===== config.mk =====
export PLATFORM = asap7
export DESIGN_NAME = weight_loader_axi_master_flat
export DESIGN_NICKNAME = d
export VERILOG_FILES = /design/src/rtl/weight_loader_axi_master_if.sv /design/src/rtl/weight_loader_axi_master.sv /design/src/flat_wrapper.sv
export SDC_FILE = /design/constraint.sdc
export NUM_CORES = 1
export LEC_CHECK = 0
export ABC_AREA = 1
export ABC_CLOCK_PERIOD_IN_PS = 584
export BUFFER_PORTS_ARGS = -buffer_cell BUFx4_ASAP7_75t_R
export CAP_MARGIN = 20
export CORE_MARGIN = 1
export CORE_UTILIZATION = 45
export CORNER = BC
export CTS_CLUSTER_DIAMETER = 40
export DETAILED_ROUTE_END_ITERATION = 8
export PLACE_DENSITY_LB_ADDON = 0.15
export SYNTH_ARGS = -nofsm -noshare
export SYNTH_HDL_FRONTEND = slang
export SYNTH_SLANG_ARGS = --single-unit
export TNS_END_PERCENT = 20

===== constraint.sdc =====
# times in ps, capacitances in fF
create_clock -name clk -period 584 [get_ports clk]
set_clock_uncertainty 15 [all_clocks]
set_input_delay 116.8 -clock clk [delete_from_list [all_inputs] [get_ports clk]]
set_output_delay 116.8 -clock clk [all_outputs]
set_load 1 [all_outputs]

===== src/rtl/weight_loader_axi_master_if.sv =====
// weight_loader_axi_master_if: AXI4-Lite write/read channels between the weight loader and the weight memory.
interface weight_loader_axi_master_if #(parameter int ADDR_WIDTH = 32);
  logic [ADDR_WIDTH-1:0] awaddr;
  logic awvalid, awready;
  logic [31:0] wdata;
  logic [3:0] wstrb;
  logic wvalid, wready;
  logic [1:0] bresp;
  logic bvalid, bready;
  logic [ADDR_WIDTH-1:0] araddr;
  logic arvalid, arready;
  logic [31:0] rdata;
  logic [1:0] rresp;
  logic rvalid, rready;
  modport master (
    output awaddr, awvalid, wdata, wstrb, wvalid, bready, araddr, arvalid, rready,
    input awready, wready, bresp, bvalid, arready, rdata, rresp, rvalid
  );
  modport slave (
    input awaddr, awvalid, wdata, wstrb, wvalid, bready, araddr, arvalid, rready,
    output awready, wready, bresp, bvalid, arready, rdata, rresp, rvalid
  );
endinterface


===== src/rtl/weight_loader_axi_master.sv =====
// weight_loader_axi_master: streams 16-bit weights into consecutive AXI4-Lite words, optional read-back checksum verify.
module weight_loader_axi_master #(
  parameter int ADDR_WIDTH = 32,
  parameter int COUNT_WIDTH = 16,
  parameter int TIMEOUT_CYCLES = 1024
) (
  input  logic clk,
  input  logic rst,
  input  logic start,
  input  logic [ADDR_WIDTH-1:0] base_addr,
  input  logic [COUNT_WIDTH-1:0] count,
  input  logic verify,
  input  logic w_valid,
  output logic w_ready,
  input  logic [15:0] w_data,
  weight_loader_axi_master_if.master axi,
  output logic busy,
  output logic done,
  output logic [2:0] status,
  output logic [31:0] wr_checksum,
  output logic [31:0] rd_checksum
);
  localparam int TW = $clog2(TIMEOUT_CYCLES + 1);
  typedef enum logic [2:0] {IDLE, FETCH, W_REQ, W_RESP, R_REQ, R_RESP, DONE} state_t;
  state_t state, state_next;
  logic [ADDR_WIDTH-1:0] base, addr;
  logic [COUNT_WIDTH-1:0] cnt, idx;
  logic [15:0] weight;
  logic [TW-1:0] tcnt;
  logic [31:0] rd_sum_next;
  logic ver, aw_done, w_done, last, to, abort, resp_err, timed_out, mism;
  assign last = idx + COUNT_WIDTH'(1) == cnt;
  assign to = tcnt == TW'(TIMEOUT_CYCLES - 1);
  // address is derived from idx, so it stays put until the handshake that advances idx
  assign addr = base + ADDR_WIDTH'({idx, 2'b00});
  assign rd_sum_next = rd_checksum + (axi.rresp == 2'b00 ? {16'b0, axi.rdata[15:0]} : 32'b0);
  always_ff @(posedge clk) begin
    if (rst) state <= IDLE;
    else state <= state_next;
  end
  always_comb begin
    state_next = state;
    abort = 1'b0;
    case (state)
      IDLE: if (start) state_next = count == '0 ? DONE : FETCH;
      FETCH: if (w_valid) state_next = W_REQ; else abort = to;
      W_REQ: if ((aw_done || axi.awready) && (w_done || axi.wready)) state_next = W_RESP; else abort = to;
      W_RESP: if (axi.bvalid) state_next = !last ? FETCH : ver ? R_REQ : DONE; else abort = to;
      R_REQ: if (axi.arready) state_next = R_RESP; else abort = to;
      R_RESP: if (axi.rvalid) state_next = last ? DONE : R_REQ; else abort = to;
      default: state_next = IDLE;
    endcase
    if (abort) state_next = DONE;
  end
  always_ff @(posedge clk) begin
    if (rst) begin
      base <= '0;
      cnt <= '0;
      idx <= '0;
      weight <= '0;
      tcnt <= '0;
      ver <= 1'b0;
      aw_done <= 1'b0;
      w_done <= 1'b0;
      resp_err <= 1'b0;
      timed_out <= 1'b0;
      mism <= 1'b0;
      wr_checksum <= '0;
      rd_checksum <= '0;
    end else begin
      tcnt <= state_next != state ? '0 : tcnt == TW'(TIMEOUT_CYCLES) ? tcnt : tcnt + TW'(1);
      if (abort) timed_out <= 1'b1;
      case (state)
        IDLE: if (start) begin
          base <= {base_addr[ADDR_WIDTH-1:2], 2'b00};
          cnt <= count;
          ver <= verify;
          idx <= '0;
          resp_err <= 1'b0;
          timed_out <= 1'b0;
          mism <= 1'b0;
          wr_checksum <= '0;
          rd_checksum <= '0;
        end
        FETCH: if (w_valid) begin
          weight <= w_data;
          wr_checksum <= wr_checksum + {16'b0, w_data};
          aw_done <= 1'b0;
          w_done <= 1'b0;
        end
        W_REQ: begin
          aw_done <= aw_done | axi.awready;
          w_done <= w_done | axi.wready;
        end
        W_RESP: if (axi.bvalid) begin
          resp_err <= resp_err | (axi.bresp != 2'b00);
          idx <= last ? '0 : idx + COUNT_WIDTH'(1);
        end
        R_RESP: if (axi.rvalid) begin
          resp_err <= resp_err | (axi.rresp != 2'b00);
          rd_checksum <= rd_sum_next;
          idx <= idx + COUNT_WIDTH'(1);
          if (last) mism <= wr_checksum != rd_sum_next;
        end
        default: ;
      endcase
    end
  end
  always_comb begin
    w_ready = state == FETCH;
    axi.awvalid = state == W_REQ && !aw_done;
    axi.wvalid = state == W_REQ && !w_done;
    axi.awaddr = addr;
    axi.wdata = {16'b0, weight};
    axi.wstrb = (state == W_REQ || state == W_RESP) ? 4'b0011 : 4'b0000;
    axi.bready = state == W_RESP;
    axi.arvalid = state == R_REQ;
    axi.araddr = addr;
    axi.rready = state == R_RESP;
    busy = state != IDLE && state != DONE;
    done = state == DONE;
    status = {timed_out, mism, resp_err};
  end
endmodule


===== src/flat_wrapper.sv =====
// flat-port wrapper written by rule: the top's interface ports become plain ports
module weight_loader_axi_master_flat 
#(
  parameter int ADDR_WIDTH = 32,
  parameter int COUNT_WIDTH = 16,
  parameter int TIMEOUT_CYCLES = 1024
)
  (clk, rst, start, base_addr, count, verify, w_valid, w_ready, w_data, busy, done, status, wr_checksum, rd_checksum, axi_awaddr, axi_awvalid, axi_wdata, axi_wstrb, axi_wvalid, axi_bready, axi_araddr, axi_arvalid, axi_rready, axi_awready, axi_wready, axi_bresp, axi_bvalid, axi_arready, axi_rdata, axi_rresp, axi_rvalid);
  weight_loader_axi_master_if #(.ADDR_WIDTH(ADDR_WIDTH)) axi_i ();
  input  logic clk;
  input  logic rst;
  input  logic start;
  input  logic [ADDR_WIDTH-1:0] base_addr;
  input  logic [COUNT_WIDTH-1:0] count;
  input  logic verify;
  input  logic w_valid;
  output logic w_ready;
  input  logic [15:0] w_data;
  output logic busy;
  output logic done;
  output logic [2:0] status;
  output logic [31:0] wr_checksum;
  output logic [31:0] rd_checksum;
  output wire logic [$bits(axi_i.awaddr)-1:0] axi_awaddr;
  output wire logic [$bits(axi_i.awvalid)-1:0] axi_awvalid;
  output wire logic [$bits(axi_i.wdata)-1:0] axi_wdata;
  output wire logic [$bits(axi_i.wstrb)-1:0] axi_wstrb;
  output wire logic [$bits(axi_i.wvalid)-1:0] axi_wvalid;
  output wire logic [$bits(axi_i.bready)-1:0] axi_bready;
  output wire logic [$bits(axi_i.araddr)-1:0] axi_araddr;
  output wire logic [$bits(axi_i.arvalid)-1:0] axi_arvalid;
  output wire logic [$bits(axi_i.rready)-1:0] axi_rready;
  input wire logic [$bits(axi_i.awready)-1:0] axi_awready;
  input wire logic [$bits(axi_i.wready)-1:0] axi_wready;
  input wire logic [$bits(axi_i.bresp)-1:0] axi_bresp;
  input wire logic [$bits(axi_i.bvalid)-1:0] axi_bvalid;
  input wire logic [$bits(axi_i.arready)-1:0] axi_arready;
  input wire logic [$bits(axi_i.rdata)-1:0] axi_rdata;
  input wire logic [$bits(axi_i.rresp)-1:0] axi_rresp;
  input wire logic [$bits(axi_i.rvalid)-1:0] axi_rvalid;
  assign axi_awaddr = axi_i.awaddr;
  assign axi_awvalid = axi_i.awvalid;
  assign axi_wdata = axi_i.wdata;
  assign axi_wstrb = axi_i.wstrb;
  assign axi_wvalid = axi_i.wvalid;
  assign axi_bready = axi_i.bready;
  assign axi_araddr = axi_i.araddr;
  assign axi_arvalid = axi_i.arvalid;
  assign axi_rready = axi_i.rready;
  assign axi_i.awready = axi_awready;
  assign axi_i.wready = axi_wready;
  assign axi_i.bresp = axi_bresp;
  assign axi_i.bvalid = axi_bvalid;
  assign axi_i.arready = axi_arready;
  assign axi_i.rdata = axi_rdata;
  assign axi_i.rresp = axi_rresp;
  assign axi_i.rvalid = axi_rvalid;
  weight_loader_axi_master #(.ADDR_WIDTH(ADDR_WIDTH), .COUNT_WIDTH(COUNT_WIDTH), .TIMEOUT_CYCLES(TIMEOUT_CYCLES)) u_core (.clk(clk), .rst(rst), .start(start), .base_addr(base_addr), .count(count), .verify(verify), .w_valid(w_valid), .w_ready(w_ready), .w_data(w_data), .axi(axi_i), .busy(busy), .done(done), .status(status), .wr_checksum(wr_checksum), .rd_checksum(rd_checksum));
endmodule

# Word level (Yosys, flattened, before mapping)
# Index checks and enable logic that the tools add are counted.
# W data, S select, Z words.
# totals
reg_bits	162
output_inout_bits	175
word_cells	110
# classes
add_sub_neg	5
eq_ne	17
muxes	43
bitwise	4
n_reduce_logical	27
# op_table
op	n
$pmux W32 S2	2
$mux W32	3
$mux W16	5
$pmux W16 S3	1
$add A32 B16 Y32	1
$add A32 B18 Y32	1
$add A32 B32 Y32	1
$ne A32 B32 Y1	1
$mux W3	9
$pmux W3 S6	1
$add A16 B1 Y16 const B	1
$eq A16 B16 Y1	1
$logic_not A16 Y1	1
$mux W1	14
$add A11 B1 Y11 const B	1
$eq A11 B10 Y1 const B	1
$eq A11 B11 Y1 const B	1
$reduce_bool A2 Y1	5
$eq A3 B3 Y1 const B	3
$reduce_and A4 Y1	2
$eq A3 B2 Y1 const B	2
$mux W2	3
$ne A2 B1 Y1 const B	3
$pmux W1 S2	3
other kinds (16)	30

# Depth between registers and ports, before layout
# Gate-level depths: netlist of the first run.
# logic_depth
depth_word	8
ltp_mapped	21
depth_no_buf	20

# Least setup slack after synthesis of the first run
# OpenSTA, ideal clock, no wires.
# synth_path
path_kind	input to register
start	input axi_rresp[0]
end	register u_core.mism
arrival_time_ps	424.2
slack_ps	130.8
cell_stages	20
cell_sequence	NOR2x2 > BUFx12f > BUFx6f > NAND3x1 > FAx1 > INVx1 > NOR3x1 > AOI21x1 > NOR2x2 > NOR2x1 > OAI21x1 > NAND2x2 > NAND2x2 > NAND2x1 > XOR2x1 > NAND2x1 > NOR3x1 > NAND2x1 > OAI21x1 > AOI21x1
# synth_between
elab_chain_len	7
# synth_lines
item	line	source
start, declared	flat_wrapper.sv:39	input wire logic [$bits(axi_i.rresp)-1:0] axi_rresp;
$logic_not A2 Y1	weight_loader_axi_master.sv:36	assign rd_sum_next = rd_checksum + (axi.rresp == 2'b00 ? {16'b0, axi.rdata[15:0]} : 32'b0);
$mux W16	weight_loader_axi_master.sv:36	
$add A32 B32 Y32	weight_loader_axi_master.sv:36	
$ne A32 B32 Y1	weight_loader_axi_master.sv:103	if (last) mism <= wr_checksum != rd_sum_next;
$mux W1	weight_loader_axi_master.sv:103	
$mux W1	weight_loader_axi_master.sv:99	R_RESP: if (axi.rvalid) begin
$pmux W1 S2	weight_loader_axi_master.sv:73	case (state)
end signal, assigned	weight_loader_axi_master.sv:103	
end, declared	weight_loader_axi_master.sv:31	logic ver, aw_done, w_done, last, to, abort, resp_err, timed_out, mism;
# No other way between the ends. The select of a mux whose other input is x is not followed.
# A chain may end at the register's enable or synchronous reset.

# Final worst setup path of the first run
# layout_path
start	register u_core.idx[0]
end	output axi_awaddr[23]
# layout_between
elab_chain_len	1
# layout_lines
item	line	source
start, declared	weight_loader_axi_master.sv:27	logic [COUNT_WIDTH-1:0] cnt, idx;
start signal, assigned	weight_loader_axi_master.sv:97	idx <= last ? '0 : idx + COUNT_WIDTH'(1);
start signal, assigned	weight_loader_axi_master.sv:102	idx <= idx + COUNT_WIDTH'(1);
$add A32 B18 Y32	weight_loader_axi_master.sv:35	assign addr = base + ADDR_WIDTH'({idx, 2'b00});
end, declared	flat_wrapper.sv:24	output wire logic [$bits(axi_i.awaddr)-1:0] axi_awaddr;
# No other way between the ends.

==> impl_results.md, run 1 <==
- Syn_area_per_cell: 0.115 um^2
- Commonest non-fill, non-tap cell in the layout: BUFx4
- Most frequent cells in the layout: BUFx4, INVx1, NOR2x1, NAND2x1, DFFHQNx1
- Switch Pwr: 0.000371 W
- Max rail drop VDD: 2.84 mV
- Status: complete, no violations
- Slew HR: 50.8%
- CTS Buf Count: 17
- Area share of the largest cell type after synthesis: 23.4%
- Setup crit end kind: output pin
- I/O pin cnt: 285
- Netlist cell types: 47
- Worst EP required: 452 ps
- Seq pwr share: 38.1%
- Max cap viols: 0
- Slew @ Worst Pin: 158 ps
- Switch share: 30.0%
- RSZ-0062 raised after global routing: false
- Synth area leaders: DFFHQNx1, NOR2x1, NAND2x1
- Die extent in y: 23.2 um
- Antenna-violating nets left: 0
- Clock power share: 36.1%
- Starting Density: 45.4%
- Routed wire length: 4.81 mm
- PD cells: 5370 nW/um^2
- Register area share after synthesis: 23.4%
- CTS tree: built
- M4 Routed Length: 475 um
- Rows: 78
- Vias: 14916
- Setup TNS: 0 ps
- CP Launch Point: u_core.idx[0]
- Overall Global Routing Usage: 10.8%
- Area growth, synth to finish: 14.0%
- Post-cts sizing count: 0
- M3 wire len: 2.23 mm
- DRC Markers: 0
- Filler cells: 2360
- Grt ovf: 0
- Crit-path max FO: 7
- Worst min-delay path category: reg -> reg
- Iteration-0 DRC Markers: 242
- Final setup fails: 0
- Power, Total: 0.00124 W
- Flops & latches, synth: 162
- P_int: 0.000865 W
- YS warnings: 1
- Root buffer selected by CTS: BUFx4
- Largest net degree at the start of global routing: 123
- Detailed placement HPWL: 3.86 mm
- Clock transition at the registers of the reported paths: 14 ps
- Final Max Slew Viols: 0
- RR Startpoint: u_core.idx[0]
- Die Span X: 23.2 um
- Post-Synthesis Cells: 1752
- Die area: 537 um^2
- N_diodes: 0
- Fmax: 1.86 GHz
- HP Start: u_core.timed_out
- Critical path class: reg -> out
- Minimum clock period: 538 ps
- 1st-pass router iterations: 4
- Skew-Pair Late Insertion Delay: 72 ps
- # Post-CTS Setup Buffers: 0
- Cell taking the most area after synthesis: DFFHQNx1
- Gate power share: 25.8%
- Worst setup SP type: flop
- Wire length on M2: 1.96 mm
- Drt wl/cell: 2.29 um
- Number of global-route vias before repair: 13616
- Fin. Hold Viols: 0
- H-tree depth: 4
- Synth Cell Area: 202 um^2
- Post-CTS Hold Buffers: 0
- CP arrival: 407 ps
- Nets: 2041
- Tcrit/Tclk final: 92.2%
- Leakage: 157 nW
- Global placement routability congestion: 0.592
- First-pass GRT wire length: 7.28 mm
- Largest buffer count on any clock path: 2
- Share of cells above drive strength 1: 36.8%
- Sink Count: 162
- Core Region: 445 um^2
- Vias per inst: 7.11
- Port Buffer Count: 244
power by group through the flow:
stage | combinational, W | clock (W) | sequential, W
3_5_place_dp | 0.000320 | 0 | 0.000484
5_1_grt | 0.000334 | 0.000468 | 0.000472
6_report | 0.000319 | 0.000446 | 0.000471
3_3_place_gp | 0.000319 | 0 | 0.000484
4_1_cts | 0.000321 | 0.000454 | 0.000471
2_1_floorplan | 0.000249 | 0 | 0.000481
per-stage QoR:
step / hold slack [ps] / setup slack (ps) / instances / cell area, um^2 / util (%)
finish: 23.3 / 45.6 / 2097 / 230 / 51.7
global route: 25.3 / 25.0 / 2097 / 230 / 51.7
CTS: 23.9 / 44.5 / 2097 / 230 / 51.7
detailed placement: 23.6 / 75.3 / 2065 / 224 / 50.3
global placement: 23.6 / 77.9 / 2065 / 224 / 50.3
floorplan: 20.4 / 131 / 1773 / 203 / -
synthesized netlist by cell type (all sizes together):
cell type	instances
INV	254
NAND2	203
NOR2	195
DFFHQN	162
BUF	117
OA21	116
AND2	103
AOI21	96
OAI21	86
XOR2	82
AO21	68
AND3	56
NAND3	41
OA211	40
XNOR2	23
NOR3	19
AO22	15
AO32	15
OR4	11
AND4	10
AND5	5
AOI22	4
MAJ	4
OR2	4
OR3	4
FA	3
OA22	3
OAI22	3
OR5	3
AO221	2
AOI211	2
AOI221	2
TIELO	1
worst max-delay path: stages, from the launching register on:
cell and delay, ps:
DFFHQNx1 64, NOR2x1 24, AO21x1 20, AO21x1 19
AOI211x1 17, NOR2x1 10, OA21x2 20, AOI21x1 15
OAI21x1 14, AO21x1 29, NAND2x1 22, INVx1 10
NAND2x1 17, OA21x2 21, NOR2x1 8, BUFx4 21
registers in the layout, summed over array words and instances (netlist names), 3 cells and up:
register / count
u_core.base: 30
u_core.cnt: 16
u_core.idx: 16
u_core.rd_checksum: 32
u_core.state: 3
u_core.tcnt: 11
u_core.weight: 16
u_core.wr_checksum: 32
metal layers:
metal  vias to the layer above  share of wire [%]  GRT usage (%)
M4                         147                9.9           3.23
M1                        5940                  -              -
M3                         779                 46           21.0
M7                           -                  0              0
M5                           0                3.0           2.90
M2                        8050                 41           25.8
M6                           0                  0              0
final timing paths:
check,to,slack (ps),cells after the start
worst max register to register,u_core.tcnt[10],162,15
worst min register to register,u_core.timed_out,23,1
worst max-delay path,axi_awaddr[23],46,15
worst min-delay path,u_core.timed_out,23,1
layout make-up:
class                   count  area (um^2)  area share, %
clock buffers              23         5.02           2.18
clock inverters             9         1.36          0.589
inverters                 254         11.4           4.94
multi-input cells        1218          134           58.2
flip-flops and latches    162         47.2           20.5
well taps                 156         4.55           1.98
tie cells                  22        0.962          0.418
repair buffers            253         25.7           11.2
logic make-up (layout without fill, tap and decap cells):
| family | Yosys count | after routing | share of synthesized area (%) |
|---|---|---|---|
| AOI/OAI and AO/OA | 452 | 452 | 24.7 |
| and+or+nand+nor | 654 | 654 | 32.6 |
| DFF | 162 | 162 | 23.4 |
| xor gates and xnor gates | 105 | 105 | 8.39 |
| other | 1 | 22 | 0.0217 |
| adders and majority gates | 7 | 7 | 0.564 |
| buffers and inverters | 371 | 539 | 10.2 |
Power figures use the tool's default switching activity.
==> run 2: changes to the inputs <==
--- a/config.mk
+++ b/config.mk
@@ -10,11 +10,12 @@
 export BUFFER_PORTS_ARGS = -buffer_cell BUFx4_ASAP7_75t_R
 export CAP_MARGIN = 20
 export CORE_MARGIN = 1
-export CORE_UTILIZATION = 45
+export CORE_UTILIZATION = 40
 export CORNER = BC
 export CTS_CLUSTER_DIAMETER = 40
 export DETAILED_ROUTE_END_ITERATION = 8
 export PLACE_DENSITY_LB_ADDON = 0.15
+export SLEW_MARGIN = 20
 export SYNTH_ARGS = -nofsm -noshare
 export SYNTH_HDL_FRONTEND = slang
 export SYNTH_SLANG_ARGS = --single-unit
==> run 2 against run 1 <==
  * Die area rose by 11%
  * Total power rose by 15%
  * Sequential power barely moved
  * Via count rose by 0.88%
  * Global-route usage fell by 0.68 points
  * Setup slack improved by 0.74 ps
  * Combinational power barely moved
  * Critical path depth did not move
  * Sequential cell count did not move
  * Highest routed layer unchanged
==> impl_results.md, run 2 (synthesis results as in run 1) <==
- Die Span X: 24.5 um
- Vias: 15048
- Final setup fails: 0
- Slew HR: 49.0%
- I/O pin cnt: 285
- Iteration-0 DRC Markers: 173
- Largest net degree at the start of global routing: 80
- Regs by FF count: u_core.rd_checksum: 32 flops, u_core.wr_checksum: 32 flops, u_core.base: 30 flops
- Rows: 82
- Minimum clock period: 538 ps
- Overall Global Routing Usage: 10.2%
- Final Max Slew Viols: 0
- CTS Buf Count: 17
- Drt wl/cell: 2.37 um
- # Post-CTS Setup Buffers: 0
- Antenna-violating nets left: 0
- RR Startpoint: u_core.idx[0]
- Final Cell Area: 233 um^2
- CP arrival: 406 ps
- Core Region: 496 um^2
- First-pass GRT wire length: 7.51 mm
- Worst setup SP type: flop
- Setup crit end kind: output pin
- Commonest non-fill, non-tap cell in the layout: BUFx4
- Worst path slowest cell: DFFHQNx1
- Max stage delay on crit path: 63 ps
- Die extent in y: 24.5 um
- Filler cells: 2669
- Root buffer selected by CTS: BUFx8
- Max rail drop VDD: 2.78 mV
- Detailed placement HPWL: 4.02 mm
- DP Area: 224 um^2
- Clock transition at the registers of the reported paths: 12 ps
- Area growth, synth to finish: 15.6%
- Port Buffer Count: 244
- Crit-path max FO: 7
- Share of cells above drive strength 1: 36.8%
- CTS tree: built
- Cell Chain, Critical Path: NOR2x1 > AO21x1 > AO21x1 > AOI211x1 > NOR2x1 > OA21x2 > AOI21x1 > OAI21x1 > AO21x1 > NAND2x1 > INVx1 > NAND2x1 > OA21x2 > NOR2x1 > BUFx4
- HP Start: u_core.cnt[12]
- Max cap viols: 0
- H-tree depth: 4
- Number of global-route vias before repair: 14050
- Setup TNS: 0 ps
- Tcrit/Tclk final: 92.1%
- Starting Density: 40.7%
- Worst min-delay path category: reg -> reg
- Worst EP required: 452 ps
- Status: complete, no violations
- Vias per inst: 7.15
- Post-cts sizing count: 0
- N_diodes: 0
- CP Launch Point: u_core.idx[0]
- Fin. Hold Viols: 0
- Die area: 598 um^2
- Sink Count: 162
- Fmax: 1.86 GHz
- Post-CTS Hold Buffers: 0
- Critical path class: reg -> out
- Grt ovf: 0
- Slew @ Worst Pin: 163 ps
- Skew-Pair Late Insertion Delay: 74 ps
- Largest buffer count on any clock path: 2
- 1st-pass router iterations: 6
- Most frequent cells in the layout: BUFx4, INVx1, NOR2x1, NAND2x1, DFFHQNx1
- DRC Markers: 0
- Routed wire length: 4.99 mm
- Global placement routability congestion: 0.587
- PD cells: 6080 nW/um^2
- Nets: 2041
- Leakage: 160 nW
- RSZ-0062 raised after global routing: false
[run 2: worst paths after layout]
check	to	slack, ps	depth (start not counted)
min reg2reg	u_core.cnt[12]	24	1
max	axi_araddr[23]	46	15
max reg2reg	u_core.tcnt[3]	164	14
min	u_core.cnt[12]	24	1
[run 2: per-stage QoR]
step	cells	util [%]	worst slack, ps	hold WS (ps)	power, W
after floorplan	1773	-	131	20.4	0.000729
after global placement	2073	45.1	85.7	23.5	0.000805
after detailed placement	2073	45.1	85.1	23.7	0.000806
after CTS	2104	47.0	52.5	24.0	0.00143
after global routing	2104	47.0	29.4	25.9	0.00146
final	2104	47.0	46.3	23.6	0.00142
[run 2: power breakdown]
| part | total (W) | switching (W) | internal (W) |
|---|---|---|---|
| sequential | 0.000472 | 0.0000210 | 0.000451 |
| combinational | 0.000320 | 0.000162 | 0.000158 |
| clock | 0.000627 | 0.000212 | 0.000414 |
[run 2: per-layer routing]
metal	up-vias	routed length, um	global-route usage, %
M2	8261	2100	24.5
M3	708	2280	19.4
M5	0	134	2.43
M1	5941	-	-
M6	0	0	0
M7	-	0	0
M4	138	478	3.39
[run 2: critical path: cells and delay by family (launching register included)]
| kind | cells | cell delay [ps] |
|---|---|---|
| AOI/OAI and AO/OA | 8 | 156 |
| buffers and inverters | 2 | 31 |
| and+or+nand+nor | 5 | 80 |
| DFF | 1 | 63 |
[run 2: final cells by class]
type                            count  area, um^2  share of cell area (%)
Multi-Input combinational cell   1218         134                    57.4
Sequential cell                   162        47.2                    20.2
Timing Repair Buffer              253        25.7                    11.0
Inverter                          254        11.4                    4.87
Clock buffer                       24        8.00                    3.43
Tap cell                          164        4.78                    2.05
Clock inverter                      7        1.39                   0.594
Tie cell                           22       0.962                   0.412
==> run 3: changes to the inputs <==
--- a/config.mk
+++ b/config.mk
@@ -7,8 +7,9 @@
 export LEC_CHECK = 0
 export ABC_AREA = 1
 export ABC_CLOCK_PERIOD_IN_PS = 584
-export BUFFER_PORTS_ARGS = -buffer_cell BUFx4_ASAP7_75t_R
+export BUFFER_PORTS_ARGS = -buffer_cell BUFx2_ASAP7_75t_R
 export CAP_MARGIN = 20
+export CORE_ASPECT_RATIO = 0.6
 export CORE_MARGIN = 1
 export CORE_UTILIZATION = 40
 export CORNER = BC
==> run 3 against run 2 <==
  * Final area fell by 3.6%
  * Total power fell by 4.5%
  * Sequential cell count unchanged
  * Core utilization down 2.0 points
  * Non-clock buffer count did not move
  * Combinational power is 7.2% lower
  * Wire length rose by 3.4%
  * Highest routed layer unchanged
  * Sequential power about the same
==> impl_results.md, run 3 (synthesis results as in run 1) <==
- Critical path class: reg -> out
- Leakage: 151 nW
- Status: complete, no violations
- Setup crit end kind: output pin
- Starting Density: 40.3%
- Gate power share: 21.9%
- Max cap viols: 0
- Skew-Pair Late Insertion Delay: 64 ps
- N_diodes: 0
- Antenna-violating nets left: 0
- Grt ovf: 0
- CTS tree: built
- Tcrit/Tclk final: 92.4%
- Switch Pwr: 0.000390 W
- Post-cts sizing count: 0
- Slew @ Worst Pin: 157 ps
- H-tree depth: 4
- Die Span X: 31.0 um
- DRC Markers: 0
- Seq pwr share: 34.8%
- M3 wire len: 2.10 mm
- Buf+Inv Stages, Crit Path: 2
- Global placement routability congestion: 0.587
- Drt wl/cell: 2.46 um
- Routed wire length: 5.16 mm
- Largest net degree at the start of global routing: 50
- Number of global-route vias before repair: 13609
- Regs by FF count: u_core.rd_checksum: 32 flops, u_core.wr_checksum: 32 flops, u_core.base: 30 flops
- Vias per inst: 7.31
- Detailed placement HPWL: 4.19 mm
- Commonest non-fill, non-tap cell in the layout: BUFx2
- Clock power share: 43.3%
- Final Max Slew Viols: 0
- Area growth, synth to finish: 11.5%
- M4 Routed Length: 437 um
- CP arrival: 408 ps
- Iteration-0 DRC Markers: 277
- Max stage delay on crit path: 63 ps
- Rows: 64
- Final Worst Setup Slack: 44.3 ps
- Pre-CTS setup slack: 71.8 ps
- Nets: 2041
- Worst min-delay path category: reg -> reg
- Cell Chain, Critical Path: NOR2x1 > AO21x1 > AO21x1 > AOI211x1 > NOR2x1 > OA21x2 > AOI21x1 > OAI21x1 > AO21x1 > NAND2x1 > INVx1 > NAND2x1 > OA21x2 > NOR2x1 > BUFx2
- Most frequent cells in the layout: BUFx2, INVx1, NOR2x1, NAND2x1, DFFHQNx1
- Worst setup SP type: flop
- Die area: 601 um^2
- Wire length on M2: 2.42 mm
- PD cells: 6030 nW/um^2
- 1st-pass router iterations: 4
- Worst EP required: 452 ps
- Share of cells above drive strength 1: 36.8%
- Switch share: 28.8%
- Vias: 15360
- Sink Count: 162
- RSZ-0062 raised after global routing: false
- Post-CTS Hold Buffers: 0
- # Post-CTS Setup Buffers: 0
- Slew HR: 51.0%
- Root buffer selected by CTS: BUFx8
- P_int: 0.000965 W
- Die extent in y: 19.4 um
- Crit-path max FO: 7
- CTS Buf Count: 17
- Overall Global Routing Usage: 10.2%
- I/O pin cnt: 285
- Minimum clock period: 540 ps
- Setup TNS: 0 ps
- Largest buffer count on any clock path: 2
- Port Buffer Count: 244
- Worst path slowest cell: DFFHQNx1
- First-pass GRT wire length: 7.69 mm
- Clock transition at the registers of the reported paths: 12 ps
- Max rail drop VDD: 3.29 mV
- Final setup fails: 0
- Core Region: 500 um^2
- Fmax: 1.85 GHz
- Final hold slack: 22.3 ps
- Top Family by Delay on Critical Path: compound AO/OA/AOI/OAI gates
- Fin. Hold Viols: 0
run 3: metal layers:
| metal | part of all wire (%) | global-route usage, % | vias up |
|---|---|---|---|
| M1 | - | - | 5942 |
| M2 | 47 | 27.0 | 8347 |
| M3 | 41 | 17.1 | 832 |
| M4 | 8.5 | 3.51 | 239 |
| M5 | 4.1 | 2.82 | 0 |
| M6 | 0 | 0 | 0 |
| M7 | 0 | 0 | - |
run 3: final timing paths:
check | start | to | slack (ps) | depth (start not counted)
setup / recovery | u_core.idx[0] | axi_awaddr[23] | 44 | 15
hold / removal | u_core.timed_out | u_core.timed_out | 22 | 1
setup reg to reg | u_core.state[0] | u_core.wr_checksum[31] | 162 | 12
hold reg to reg | u_core.timed_out | u_core.timed_out | 22 | 1
run 3: area by class of cell:
class / instances / area [um^2]
clock buffers: 26 / 7.64
clock inverters: 6 / 0.554
fillers: 2703 / 275
inverters: 254 / 11.4
multi-input cells: 1218 / 134
flip-flops and latches: 162 / 47.2
well taps: 161 / 4.69
tie cells: 22 / 0.962
repair buffers: 253 / 18.7
run 3: power groups by stage:
stage / Sequential (W) / Combinational, W / Clock (W)
6_report: 0.000472 / 0.000297 / 0.000587
5_1_grt: 0.000473 / 0.000312 / 0.000608
4_1_cts: 0.000472 / 0.000299 / 0.000594
3_5_place_dp: 0.000484 / 0.000298 / 0
3_3_place_gp: 0.000484 / 0.000297 / 0
2_1_floorplan: 0.000481 / 0.000249 / 0
run 3: through the flow:
stage | utilization (%) | area (um^2) | instances | power (W)
final | 45.0 | 225 | 2102 | 0.00136
after global placement | 43.3 | 217 | 2070 | 0.000781
after CTS | 45.0 | 225 | 2102 | 0.00136
after detailed placement | 43.3 | 217 | 2070 | 0.000782
after global routing | 45.0 | 225 | 2102 | 0.00139
after floorplan | - | 203 | 1773 | 0.000729
